===== src/rtl/fwd_hazard_unit_pkg.sv =====
// Shared definitions for the forwarding / load-hazard unit.
//   FWD_RF / FWD_WB / FWD_MEM : operand-select encodings driven on fwd_a/fwd_b
//   DEF_ADDR_W                : default register-address width
package fwd_hazard_unit_pkg;

  localparam logic [1:0] FWD_RF  = 2'b00;
  localparam logic [1:0] FWD_WB  = 2'b01;
  localparam logic [1:0] FWD_MEM = 2'b10;

  localparam int DEF_ADDR_W = 5;

endpackage


===== src/rtl/fwd_hazard_unit_fwd_sel.sv =====
// Forwarding select for one EX operand.
//   rs                  : EX-stage source address
//   mem_regwrite/mem_rd : MEM-stage write enable and destination
//   wb_regwrite/wb_rd   : WB-stage write enable and destination
//   sel                 : FWD_MEM, FWD_WB or FWD_RF (never 2'b11)
module fwd_sel
  import fwd_hazard_unit_pkg::*;
#(
  parameter int ADDR_W = DEF_ADDR_W
) (
  input  logic [ADDR_W-1:0] rs,
  input  logic              mem_regwrite,
  input  logic [ADDR_W-1:0] mem_rd,
  input  logic              wb_regwrite,
  input  logic [ADDR_W-1:0] wb_rd,
  output logic [1:0]        sel
);

  // MEM is the younger producer, so it wins over WB; x0 is never forwarded.
  always_comb begin
    sel = FWD_RF;
    if (mem_regwrite && (mem_rd != {ADDR_W{1'b0}}) && (mem_rd == rs)) begin
      sel = FWD_MEM;
    end else if (wb_regwrite && (wb_rd != {ADDR_W{1'b0}}) && (wb_rd == rs)) begin
      sel = FWD_WB;
    end else begin
      sel = FWD_RF;
    end
  end

endmodule


===== src/rtl/fwd_hazard_unit.sv =====
// Operand forwarding plus a scoreboard for long-latency loads.
//   clk, rst_n                       : clock, synchronous active-low reset
//   ex_rs1/ex_rs2, mem_*/wb_*        : forwarding inputs -> fwd_a/fwd_b
//   id_valid, id_rs1/id_rs2          : ID instruction -> stall
//   ld_issue_valid/rd, ld_issue_ready: load-issue handshake
//   ld_done_valid/rd                 : load-return notification
//   outstanding                      : in-flight load count
//   stall_cnt                        : saturating count of stalled cycles
module fwd_hazard_unit
  import fwd_hazard_unit_pkg::*;
#(
  parameter int ADDR_W  = DEF_ADDR_W,
  parameter int MAX_OUT = 4,
  parameter int CNT_W   = 32
) (
  input  logic                         clk,
  input  logic                         rst_n,
  input  logic [ADDR_W-1:0]            ex_rs1,
  input  logic [ADDR_W-1:0]            ex_rs2,
  input  logic                         mem_regwrite,
  input  logic                         wb_regwrite,
  input  logic [ADDR_W-1:0]            mem_rd,
  input  logic [ADDR_W-1:0]            wb_rd,
  input  logic                         id_valid,
  input  logic [ADDR_W-1:0]            id_rs1,
  input  logic [ADDR_W-1:0]            id_rs2,
  input  logic                         ld_issue_valid,
  input  logic [ADDR_W-1:0]            ld_issue_rd,
  output logic                         ld_issue_ready,
  input  logic                         ld_done_valid,
  input  logic [ADDR_W-1:0]            ld_done_rd,
  output logic [1:0]                   fwd_a,
  output logic [1:0]                   fwd_b,
  output logic                         stall,
  output logic [$clog2(MAX_OUT+1)-1:0] outstanding,
  output logic [CNT_W-1:0]             stall_cnt
);

  localparam int NREG  = 2 ** ADDR_W;
  localparam int OUT_W = $clog2(MAX_OUT + 1);

  logic [NREG-1:0]  pending_r;
  logic [NREG-1:0]  pending_nxt_s;
  logic [OUT_W-1:0] outstanding_r;
  logic [OUT_W-1:0] outstanding_nxt_s;
  logic [CNT_W-1:0] stall_cnt_r;
  logic             issue_acc_s;
  logic             done_acc_s;

  fwd_sel #(.ADDR_W(ADDR_W)) u_fwd_a (
    .rs(ex_rs1), .mem_regwrite(mem_regwrite), .mem_rd(mem_rd),
    .wb_regwrite(wb_regwrite), .wb_rd(wb_rd), .sel(fwd_a)
  );

  fwd_sel #(.ADDR_W(ADDR_W)) u_fwd_b (
    .rs(ex_rs2), .mem_regwrite(mem_regwrite), .mem_rd(mem_rd),
    .wb_regwrite(wb_regwrite), .wb_rd(wb_rd), .sel(fwd_b)
  );

  // Handshake, acceptance and stall are all derived from registered state only.
  always_comb begin
    ld_issue_ready = (outstanding_r < OUT_W'(MAX_OUT)) && !pending_r[ld_issue_rd];
    // An issue to x0 handshakes but is a no-op.
    issue_acc_s    = ld_issue_valid && ld_issue_ready && (ld_issue_rd != {ADDR_W{1'b0}});
    // Done for a non-pending register (spurious or pre-reset) is dropped.
    done_acc_s     = ld_done_valid && pending_r[ld_done_rd];
    stall          = id_valid && (pending_r[id_rs1] || pending_r[id_rs2]);
  end

  // Next scoreboard and count. Issue and done can never hit the same register in
  // one cycle: an issue needs the bit clear, a done needs it set.
  always_comb begin
    pending_nxt_s = pending_r;
    if (done_acc_s) begin
      pending_nxt_s[ld_done_rd] = 1'b0;
    end else begin
      pending_nxt_s[ld_done_rd] = pending_r[ld_done_rd];
    end
    if (issue_acc_s) begin
      pending_nxt_s[ld_issue_rd] = 1'b1;
    end else begin
      pending_nxt_s[ld_issue_rd] = pending_nxt_s[ld_issue_rd];
    end
    pending_nxt_s[0] = 1'b0;

    case ({issue_acc_s, done_acc_s})
      2'b10:   outstanding_nxt_s = outstanding_r + OUT_W'(1);
      2'b01:   outstanding_nxt_s = outstanding_r - OUT_W'(1);
      default: outstanding_nxt_s = outstanding_r;
    endcase
  end

  // State registers; reset drops all in-flight loads and clears the counter.
  always_ff @(posedge clk) begin
    if (!rst_n) begin
      pending_r     <= {NREG{1'b0}};
      outstanding_r <= {OUT_W{1'b0}};
      stall_cnt_r   <= {CNT_W{1'b0}};
    end else begin
      pending_r     <= pending_nxt_s;
      outstanding_r <= outstanding_nxt_s;
      if (stall && (stall_cnt_r != {CNT_W{1'b1}})) begin
        stall_cnt_r <= stall_cnt_r + CNT_W'(1);
      end else begin
        stall_cnt_r <= stall_cnt_r;
      end
    end
  end

  assign outstanding = outstanding_r;
  assign stall_cnt   = stall_cnt_r;

endmodule


===== config.mk =====
export PLATFORM = ihp-sg13g2
export DESIGN_NAME = fwd_hazard_unit
export DESIGN_NICKNAME = d
export VERILOG_FILES = /design/src/rtl/fwd_hazard_unit_pkg.sv /design/src/rtl/fwd_hazard_unit_fwd_sel.sv /design/src/rtl/fwd_hazard_unit.sv
export SDC_FILE = /design/constraint.sdc
export NUM_CORES = 1
export LEC_CHECK = 0
export BUFFER_PORTS_ARGS = -buffer_cell sg13g2_buf_2
export CAP_MARGIN = 20
export CORE_ASPECT_RATIO = 0.9
export CORE_UTILIZATION = 59
export CTS_CLUSTER_SIZE = 4
export DETAILED_ROUTE_END_ITERATION = 6
export PLACE_DENSITY = 0.83
export SKIP_LAST_GASP = 1
export SLEW_MARGIN = 20
export SYNTH_ARGS = -nofsm -noshare
export SYNTH_HDL_FRONTEND = slang
export SYNTH_SLANG_ARGS = --single-unit

===== constraint.sdc =====
create_clock -name clk -period 1.75 [get_ports clk]
set_input_delay 0.2625 -clock clk [delete_from_list [all_inputs] [get_ports clk]]
set_output_delay 0.2625 -clock clk [all_outputs]
set_load 0.02 [all_outputs]

==> results of run 1 <==
==> metal layers <==
layer   up-vias  GRT usage [%]  wire, µm
Metal1     2791              -         -
Metal2     2617           30.4     11200
Metal3      328           19.0     10600
Metal4       14          0.310      1520
Metal5        -              0       110
==> Yosys cell counts, drive strengths merged <==
cell type  instances  share of area (%)
buf               51                6.0
nand3b             6               0.78
or4                5               0.75
and2              38                3.5
a21o               4               0.52
nor2              36                2.7
inv               20                1.2
or3               12                1.6
o21ai             67                6.2
a21oi             27                2.5
mux2              46                8.6
nor4              24                2.8
nand3             47                4.4
xnor2              6               0.89
nand2b            16                1.5
nor2b             16                1.5
tiehi              1              0.075
nand2             58                4.5
nor3              23                2.3
or2                1              0.093
a22oi              4               0.45
mux4              16                6.3
and3               9                1.2
dfrbpq            66                 33
a221oi             5               0.75
nand4             24                2.7
xor2              15                2.2
and4               6               0.91
==> sequential cells by signal, summed over array words and instances, names as in the netlist <==
name	count
stall_cnt	32
pending_r	31
outstanding	3
==> cell families (layout without fill, tap and decap cells) <==
| group | after synthesis | count (layout) | synth area share (%) |
|---|---|---|---|
| buffers and inverters | 71 | 233 | 7.13 |
| multiplexers | 62 | 62 | 14.8 |
| other | 1 | 66 | 0.0745 |
| AND/OR/NAND/NOR | 321 | 321 | 31.2 |
| AO/OA/AOI/OAI | 107 | 107 | 10.5 |
| flip-flops | 66 | 66 | 33.2 |
| XOR/XNOR | 21 | 21 | 3.13 |
==> where the power goes <==
part	switching, µW	total, µW	internal [µW]
logic	234	443	209
registers	17.6	2080	2070
clock network	473	1190	713
total	724	3710	2990
==> metrics by stage <==
stage	instances	utilization [%]	area [µm²]	total power, µW	hold slack, ns
6_report	876	75.3	11900	3710	0.177
2_1_floorplan	714	-	10200	2390	0.308
3_5_place_dp	836	71.3	11300	2530	0.319
3_3_place_gp	836	71.3	11300	2510	0.307
5_1_grt	876	75.3	11900	3840	0.154
4_1_cts	867	74.4	11800	3710	0.158
==> critical path, stage by stage, from the launching register on <==
cell and delay [ns]:
dfrbpq_2 0.23, mux2_1 0.14, a221oi_1 0.17, nor4_2 0.06, or4_1 0.21, a21oi_2 0.11
buf_8 0.10, inv_4 0.04, buf_2 0.10
==> cells in the final DEF (no fill, tap or decap), types with 9 or more instances in the layout <==
cell,count
buf_8,29
a21oi_1,26
nand4_1,24
or3_1,12
xor2_1,15
o21ai_1,67
nor4_1,20
nor2b_1,15
and3_1,9
nor3_1,21
buf_1,69
nor2_1,35
mux4_1,16
nand2_1,54
and2_1,38
tiehi,66
inv_1,33
buf_2,98
mux2_1,46
nand3_1,47
nand2b_1,16
dfrbpq_2,21
dfrbpq_1,45
==> area by class of cell <==
| cell class | instances | area (µm²) |
|---|---|---|
| multi-input cells | 511 | 5840 |
| repair buffers | 182 | 1730 |
| flip-flops and latches | 66 | 3270 |
| tie cells | 66 | 479 |
| fillers | 689 | 3900 |
| clock buffers | 17 | 392 |
| inverters | 20 | 114 |
| clock inverters | 14 | 76.2 |
==> worst max-delay path by stage <==
| stage | from | endpoint | depth (start not counted) |
|---|---|---|---|
| floorplan | ld_issue_rd[0] | pending_r[23] | 10 |
| global placement | id_rs2[2] | stall_cnt[6] | 11 |
| detailed placement | id_rs2[2] | stall_cnt[13] | 12 |
| CTS | pending_r[15] | stall | 8 |
| global route | pending_r[4] | stall | 8 |
| finish | pending_r[4] | stall | 8 |
==> what timing repair did <==
item	CTS	global route
resized for setup	12	15
setup buffers	1	9
pin swaps	0	5
hold endpoints to repair	0	0
endpoints found under the setup margin	2	27
==> out/results.tsv, run 1 <==
stage	metric	value	unit
timing	Slew @ Worst Pin	0.447	ns
yosys	cells after synthesis	649	
floorplan	die footprint	26700	µm²
cts	CTS Root Cell	buf_4	
timing	Final Hold Viols	0	
global_routing	grt total ovfl	0	
detailed_routing	Vias/cell	6.56	
yosys	Syn. warnings	1	
timing	Final Max Tran Viols	0	
worst_hold_path	Hold Path Stages	3	
timing	minimum clock period	1.75	ns
power_and_ir_drop	pwr/cell area	312	nW/µm²
global_routing	total global-route track usage	12.1	%
job	Max Cap Viol	0	
timing	Fmax achieved	0.571	GHz
detailed_routing	Residual DRC	0	
yosys	Seq/Total Area, Yosys	33.2	%
critical_path	CP max FO	6	
cts	clk sink count	66	
floorplan	std cell rows	31	
critical_path	Worst Path Class, Setup	reg2out	
yosys	flops & latches, synth	66	
cts	CTS tree	built	
floorplan	Initial Utilization	61.6	%
global_routing	antenna violations before repair	0	
placement	Setup WS pre-CTS	-0.152	ns
floorplan	I/O Pins	88	
power_and_ir_drop	Leakage	0.322	µW
cts	clk buf depth	2	
worst_hold_path	end of the worst hold path	pending_r[3]	
final_layout	ANT cells	0	
cts	Clk pin slew, worst setup/hold paths	0.04	ns
critical_path	R2R Path End	stall_cnt[13]	
critical_path	worst reg2reg path startpoint	pending_r[4]	
detailed_routing	DRT antenna net count	0	
floorplan	Chip Height	157	µm
timing	setup slack after layout	-0.000462	ns
status	status	finished, violations left	
cts	CTS Hold Bufs	0	
timing	Clock Skews	0.00474	ns
critical_path	Startpoint Class	register	
timing	setup_tns	-0.000462	ns
floorplan	core area	15800	µm²
placement	HPWL after DPL	18400	µm
critical_path	crit path capture type	primary output	
cts	worst skew pair latency	0.34	ns
floorplan	Die Wd	170	µm
cts	CTS Buf Count	17	
placement	number of buffers added on ports	87	
yosys	Yosys cell types	38	
worst_hold_path	hold wc startpoint	ld_issue_rd[1]	
timing	max-fanout violation count	1	
critical_path	Worst R2R Setup Slack	0.03	ns
final_layout	share of cells above drive strength 1	19.1	%
yosys	Syn Area/Cell	15.0	µm²
detailed_routing	First-pass DRT Iterations	5	
floorplan	number of tapcells	0	
global_routing	pin count of the biggest net entering global routing	17	
critical_path	CP Data Arrival Time	1.49	ns
worst_hold_path	hold crit path type	in2reg	
detailed_routing	WL final	23500	µm
global_routing	first-pass GRT wire length	37000	µm
timing	fin crit share	100	%
final_layout	area delta synth->final	22.2	%
detailed_routing	via count	5750	
critical_path	FF-to-FF path depth	11	
status	failing checks	fanout limit, setup timing	
yosys	synthesized area	9740	µm²
detailed_routing	mean routed wirelength per cell	26.8	µm
timing	relative slew slack	82.2	%
detailed_routing	Iter 0 DRT Violations	548	
power_and_ir_drop	VDD IR-drop max	6980	µV
critical_path	data required time of the worst path	1.49	ns
placement	gpl congestion	0.586	
timing	RSZ-0062 raised after global routing	true	
cts	depth of the CTS H-tree	4	
timing	Finish-stage setup viols	1	
final_layout	fin nets	911	
global_routing	vias in the first global route	5525	
No activity file was read; power rests on OpenSTA's default activity.
==> run 2: changes to the inputs <==
--- a/config.mk
+++ b/config.mk
@@ -16,4 +16,5 @@
 export SLEW_MARGIN = 20
 export SYNTH_ARGS = -nofsm -noshare
 export SYNTH_HDL_FRONTEND = slang
+export SYNTH_HIERARCHICAL = 1
 export SYNTH_SLANG_ARGS = --single-unit
==> out/results.tsv, run 2 <==
stage	metric	value	unit	change
critical_path	R2R Path End	stall_cnt[15]		
detailed_routing	Iter 0 DRT Violations	409		-25%
cts	CTS tree	built		
placement	gpl congestion	0.510		-13%
floorplan	Chip Height	155	µm	-1.1%
timing	relative slew slack	85.2	%	+3.0 points
global_routing	vias in the first global route	5277		-4.5%
yosys	post-synth top area cell	dfrbpq_1		
floorplan	number of tapcells	0		unchanged
job	Max Cap Viol	0		unchanged
detailed_routing	Vias/cell	6.31		-3.8%
floorplan	std cell rows	31		unchanged
placement	Setup WS pre-CTS	-0.143	ns	+0.00921 ns
yosys	xor-xnor portion of the synthesized cell area	3.22	%	+0.089 points
timing	Clock Skews	0.00498	ns	+0.000244 ns
final_layout	area delta synth->final	22.8	%	
critical_path	Worst Path Class, Setup	reg2out		
yosys	Syn. warnings	5		+4
critical_path	crit-path cells	mux4_1 -> mux2_1 -> a22oi_1 -> nand4_1 -> buf_8 -> nand2_2 -> inv_4 -> buf_8		
final_layout	fillers	696		+1.0%
cts	clk buf depth	2		unchanged
critical_path	CP peak stage delay	0.24	ns	about the same
floorplan	core area	15600	µm²	-1.4%
power_and_ir_drop	Leakage	0.320	µW	-0.51%
cts	CTS Buf Count	17		unchanged
detailed_routing	WL final	22600	µm	-3.8%
critical_path	Worst R2R Setup Slack	0.07	ns	+0.04 ns
status	status	finished, violations left		
yosys	ranking of synthesized cells by area	dfrbpq_1 34%, mux2_1 9.4%, mux4_1 8.0%		
power_and_ir_drop	pwr/cell area	311	nW/µm²	-0.23%
cts	CTS Hold Bufs	0		unchanged
power_and_ir_drop	VDD IR-drop max	3790	µV	-46%
yosys	Seq/Total Area, Yosys	34.1	%	+0.94 points
global_routing	first-pass GRT wire length	34800	µm	-5.8%
final_layout	most common cell after layout, fill and taps aside	buf_2		
final_layout	fin nets	880		-3.4%
yosys	largest family of logic cells by synthesized area	simple AND/OR/NAND/NOR gates		
critical_path	FF-to-FF path depth	11		unchanged
critical_path	Startpoint Class	register		
detailed_routing	WL Metal4	1550	µm	+1.6%
final_layout	Final Non-Filler Cells	845		-3.5%
placement	Placed Cells	789		-5.6%
yosys	simple-gate share of the synthesized area	27.8	%	-3.4 points
timing	Final Max Tran Viols	0		unchanged
yosys	Main synth FF type	dfrbpq_1		
worst_hold_path	hold wc startpoint	ld_issue_rd[4]		
timing	max-fanout violation count	1		unchanged
floorplan	I/O Pins	88		unchanged
timing	Fmax achieved	0.572	GHz	+0.18%
cts	worst skew pair latency	0.33	ns	about the same
critical_path	WP depth	8		unchanged
final_layout	max reg flops	32		unchanged
timing	Slew @ Worst Pin	0.372	ns	-0.0745 ns
critical_path	CP max stage cell	nand4_1		
final_layout	storage element area	3280	µm²	+0.39%
cts	depth of the CTS H-tree	4		unchanged
floorplan	Die Wd	169	µm	-1.1%
status	failing checks	fanout limit		
global_routing	antenna violations before repair	0		unchanged
yosys	Yosys top cell area share	34.1	%	+0.94 points
global_routing	total global-route track usage	11.7	%	-0.42 points
global_routing	grt total ovfl	0		unchanged
yosys	multiplexer share of the synthesized area	17.4	%	+2.6 points
critical_path	Critical path origin	pending_r[15]		
cts	CTS Root Cell	buf_4		
final_layout	commonest non-fill, non-tap cells in the layout	96 x buf_2, 76 x buf_1, 75 x o21ai_1		
timing	fin crit share	99.9	%	-0.17 points
timing	RSZ-0062 raised after global routing	true		
critical_path	crit path capture type	primary output		
critical_path	data required time of the worst path	1.49	ns	about the same
placement	number of buffers added on ports	87		unchanged
worst_hold_path	hold crit path type	in2reg		
final_layout	ANT cells	0		unchanged
final_layout	Multi-input gate area	5630	µm²	-3.6%
timing	setup slack after layout	0.00260	ns	+0.00306 ns
placement	HPWL after DPL	17400	µm	-5.3%
final_layout	Util after Layout	74.6	%	-0.66 points
critical_path	WP buf/inv	3		unchanged
detailed_routing	mean routed wirelength per cell	26.8	µm	-0.32%
critical_path	CP Data Arrival Time	1.48	ns	about the same
critical_path	delay-heaviest family, CP	multiplexers		
detailed_routing	Residual DRC	0		unchanged
detailed_routing	DRT antenna net count	0		unchanged
power_and_ir_drop	total power	3620	µW	-2.5%
yosys	cells after synthesis	617		-4.9%
timing	Final Hold Viols	0		unchanged
yosys	synthesized area	9470	µm²	-2.8%
cts	Clk pin slew, worst setup/hold paths	0.04	ns	about the same
yosys	flops & latches, synth	66		unchanged
detailed_routing	via count	5335		-7.2%
timing	Hold WS	0.228	ns	+0.0505 ns
detailed_routing	First-pass DRT Iterations	5		unchanged
critical_path	worst reg2reg path startpoint	pending_r[15]		
detailed_routing	top layer used by detailed routing	Metal5		
yosys	Syn Area/Cell	15.4	µm²	+2.3%
detailed_routing	DR WL Metal3	10000	µm	-6.0%
floorplan	Initial Utilization	60.8	%	-0.83 points
detailed_routing	wl on Metal2	11000	µm	-2.2%
global_routing	pin count of the biggest net entering global routing	17		unchanged
timing	minimum clock period	1.75	ns	-0.00306 ns
yosys	Yosys cell types	34		-11%
floorplan	die footprint	26200	µm²	-2.2%
yosys	Post-synth top cells	75 x o21ai_1, 66 x dfrbpq_1, 49 x mux2_1		
cts	clk sink count	66		unchanged
critical_path	Worst Setup EP	stall		
critical_path	Most common cell on crit path	buf_8		
yosys	cell with the most instances after synthesis	o21ai_1		
final_layout	share of cells above drive strength 1	20.2	%	+1.2 points
timing	Finish-stage setup viols	0		-1
critical_path	CP max FO	3		-3
yosys	Compound-Gate Fraction of Synth Area	10.7	%	+0.22 points
==> run 2: through the flow <==
| stage | cell area, µm² | TNS [ns] |
|---|---|---|
| final | 11600 | 0 |
| after detailed placement | 10800 | -3.58 |
| after global placement | 10800 | -0.305 |
| after floorplan | 9940 | 0 |
| after CTS | 11500 | -0.0251 |
| after global routing | 11600 | -0.299 |
==> run 2: worst min-delay path: stages <==
cell	delay (ns)
buf_2	0.10
nor3_1	0.08
nand2_1	0.04
o21ai_1	0.04
==> run 2: worst min-delay path by stage <==
stage,to,slack [ns],cells past startpoint
after CTS,pending_r[2],0.21,4
after global routing,pending_r[2],0.21,4
final,pending_r[2],0.23,4
after detailed placement,stall_cnt[8],0.29,2
after floorplan,pending_r[2],0.31,2
after global placement,stall_cnt[8],0.29,2
==> run 2: area by class of cell <==
class,instances,area share (%)
inverters,23,1.12
tie cells,66,4.12
flip-flops and latches,66,28.2
clock inverters,14,0.655
clock buffers,17,3.37
multi-input cells,476,48.4
repair buffers,183,14.1
==> run 2: power breakdown <==
part	internal [µW]	switching, µW	total [µW]
clock network	712	467	1180
registers	2060	10.1	2070
logic	176	196	372
==> run 2: kinds of logic after synthesis <==
logic type | after synthesis
AOI/OAI and AO/OA | 107
xor gates and xnor gates | 21
buffers and inverters | 74
DFF | 66
muxes | 69
other | 1
and+or+nand+nor | 279
==> run 2: layer usage <==
layer   up-vias  track usage (%)
Metal2     2442             29.0
Metal4        8            0.601
Metal5        -                0
Metal1     2630                -
Metal3      255             18.5
==> run 2: what timing repair did <==
| item | CTS | global route |
|---|---|---|
| resized for setup | 32 | 7 |
| setup buffers | 18 | 8 |
| endpoints found under the hold margin | 0 | 0 |
| pin swaps | 3 | 7 |
| endpoints found under the setup margin | 6 | 33 |
==> run 3: changes to the inputs <==
--- a/config.mk
+++ b/config.mk
@@ -12,6 +12,7 @@
 export CTS_CLUSTER_SIZE = 4
 export DETAILED_ROUTE_END_ITERATION = 6
 export PLACE_DENSITY = 0.83
+export RECOVER_POWER = 25
 export SKIP_LAST_GASP = 1
 export SLEW_MARGIN = 20
 export SYNTH_ARGS = -nofsm -noshare
==> out/results.tsv, run 3 (synthesized netlist as in run 2, its figures left out) <==
stage	metric	value	unit	change
timing	RSZ-0062 raised after global routing	true		
critical_path	CP peak stage delay	0.24	ns	about the same
cts	CTS Hold Bufs	0		unchanged
timing	Clock Skews	0.00504	ns	+0.0000591 ns
floorplan	number of tapcells	0		unchanged
power_and_ir_drop	Leakage	0.319	µW	-0.42%
detailed_routing	WL Metal4	1610	µm	+4.4%
timing	Slew @ Worst Pin	0.353	ns	-0.0195 ns
critical_path	Startpoint Class	register		
placement	HPWL after DPL	17400	µm	unchanged
placement	Setup WS pre-CTS	-0.143	ns	unchanged
status	failing checks	fanout limit, setup timing		
timing	Hold WS	0.228	ns	+0.000860 ns
power_and_ir_drop	switching share of power	18.5	%	-0.052 points
global_routing	grt total ovfl	0		unchanged
power_and_ir_drop	Clk network pwr share	32.5	%	about the same
status	status	finished, violations left		
cts	CTS Root Cell	buf_4		
timing	Finish-stage setup viols	1		+1
power_and_ir_drop	VDD IR-drop max	3790	µV	about the same
cts	clk buf depth	2		unchanged
placement	gpl congestion	0.510		unchanged
detailed_routing	Residual DRC	0		unchanged
timing	minimum clock period	1.77	ns	+0.0219 ns
placement	number of buffers added on ports	87		unchanged
floorplan	Chip Height	155	µm	unchanged
timing	relative slew slack	85.9	%	+0.78 points
power_and_ir_drop	Comb power frac	10.3	%	about the same
final_layout	Final Non-Filler Cells	845		unchanged
final_layout	area delta synth->final	22.3	%	
global_routing	total global-route track usage	11.7	%	unchanged
global_routing	antenna violations before repair	0		unchanged
job	Max Cap Viol	0		unchanged
critical_path	Most common cell on crit path	buf_8		
timing	Fmax achieved	0.565	GHz	-1.2%
timing	Final Max Tran Viols	0		unchanged
floorplan	Die Wd	169	µm	unchanged
final_layout	Util after Layout	74.4	%	-0.28 points
detailed_routing	Vias/cell	6.39		+1.2%
critical_path	Worst R2R Setup Slack	0.05	ns	-0.02 ns
detailed_routing	wl on Metal2	10900	µm	-0.86%
floorplan	std cell rows	31		unchanged
final_layout	commonest non-fill, non-tap cells in the layout	100 x buf_1, 75 x o21ai_1, 72 x buf_2		
critical_path	Worst Setup EP	stall		
cts	depth of the CTS H-tree	4		unchanged
cts	worst skew pair latency	0.33	ns	about the same
power_and_ir_drop	switching power	670	µW	-0.36%
worst_hold_path	hold crit path type	in2reg		
placement	Placed Cells	789		unchanged
final_layout	ANT cells	0		unchanged
critical_path	Critical path origin	pending_r[17]		
critical_path	worst reg2reg path startpoint	pending_r[17]		
timing	fin crit share	101	%	+1.3 points
timing	max-fanout violation count	1		unchanged
critical_path	CP Data Arrival Time	1.51	ns	+0.03 ns
critical_path	crit path capture type	primary output		
cts	CTS Buf Count	17		unchanged
global_routing	first-pass GRT wire length	34800	µm	unchanged
cts	clk sink count	66		unchanged
power_and_ir_drop	Reg power frac	57.2	%	about the same
detailed_routing	Iter 0 DRT Violations	500		+22%
critical_path	crit-path cells	mux4_1 -> mux2_1 -> a22oi_1 -> nand4_1 -> buf_8 -> nand2_2 -> inv_4 -> buf_8		
final_layout	most common cell after layout, fill and taps aside	buf_1		
floorplan	I/O Pins	88		unchanged
timing	setup slack after layout	-0.0193	ns	-0.0219 ns
detailed_routing	DRT antenna net count	0		unchanged
final_layout	share of cells above drive strength 1	17.4	%	-2.8 points
detailed_routing	DR WL Metal3	9910	µm	-0.96%
floorplan	core area	15600	µm²	unchanged
detailed_routing	via count	5400		+1.2%
global_routing	vias in the first global route	5277		unchanged
critical_path	CP max stage cell	nand4_1		
final_layout	fin nets	880		unchanged
floorplan	Initial Utilization	60.8	%	unchanged
critical_path	data required time of the worst path	1.49	ns	about the same
final_layout	fillers	711		+2.2%
detailed_routing	First-pass DRT Iterations	5		unchanged
power_and_ir_drop	pwr/cell area	312	nW/µm²	+0.30%
critical_path	R2R Path End	stall_cnt[15]		
cts	CTS tree	built		
detailed_routing	mean routed wirelength per cell	26.8	µm	about the same
cts	Clk pin slew, worst setup/hold paths	0.04	ns	about the same
timing	Final Hold Viols	0		unchanged
critical_path	Worst Path Class, Setup	reg2out		
final_layout	max reg flops	32		unchanged
detailed_routing	WL final	22600	µm	about the same
critical_path	CP max FO	3		unchanged
power_and_ir_drop	total power	3620	µW	about the same
floorplan	die footprint	26200	µm²	unchanged
global_routing	pin count of the biggest net entering global routing	17		unchanged
critical_path	FF-to-FF path depth	11		unchanged
power_and_ir_drop	Internal	2950	µW	about the same
==> run 3: metrics by stage <==
stage	setup TNS [ns]	cell area, µm²
floorplan	0	9940
global placement	-0.305	10800
detailed placement	-3.58	10800
CTS	-0.0251	11500
global route	-0.299	11600
finish	-0.0193	11600
==> run 3: timing repair <==
item,CTS,global route
endpoints found under the setup margin,6,33
setup buffers,18,8
pin swaps,3,7
gates resized for setup,32,7
==> run 3: area by class of cell <==
class / instances / area [µm²] / share of cell area [%]
Multi-Input combinational cell: 476 / 5630 / 48.6
Timing Repair Buffer: 183 / 1590 / 13.7
Clock buffer: 17 / 392 / 3.38
Inverter: 23 / 131 / 1.13
Tie cell: 66 / 479 / 4.13
Sequential cell: 66 / 3280 / 28.3
Clock inverter: 14 / 76.2 / 0.658
==> run 3: worst min path at each step <==
stage	end	from	cells after the start
floorplan	pending_r[2]	pending_r[2]	2
global placement	stall_cnt[8]	stall_cnt[8]	2
detailed placement	stall_cnt[8]	stall_cnt[8]	2
CTS	pending_r[2]	ld_issue_rd[4]	4
global route	pending_r[2]	ld_issue_rd[3]	4
finish	pending_r[2]	ld_issue_rd[3]	4
==> run 3: critical path, delay by kind of cell, from the launching register on <==
| kind | cells | cell delay [ns] |
|---|---|---|
| compound gates | 1 | 0.08 |
| flops | 1 | 0.23 |
| simple gates | 2 | 0.29 |
| buf+inv | 3 | 0.24 |
| mux | 2 | 0.32 |
==> run 3: power by group through the flow <==
stage                     Combinational [µW]  Clock (µW)  Sequential (µW)
final                                    371        1180             2070
after global routing                     397        1270             2070
after CTS                                360        1200             2070
after detailed placement                 355           0             2090
after global placement                   342           0             2090
after floorplan                          247           0             2090
==> run 3: per-layer routing <==
layer,track usage [%],vias to the layer above,share of wire [%]
Metal4,0.601,23,7.1
Metal3,18.5,287,44
Metal1,-,2630,-
Metal5,0,-,0.94
Metal2,29.0,2460,48
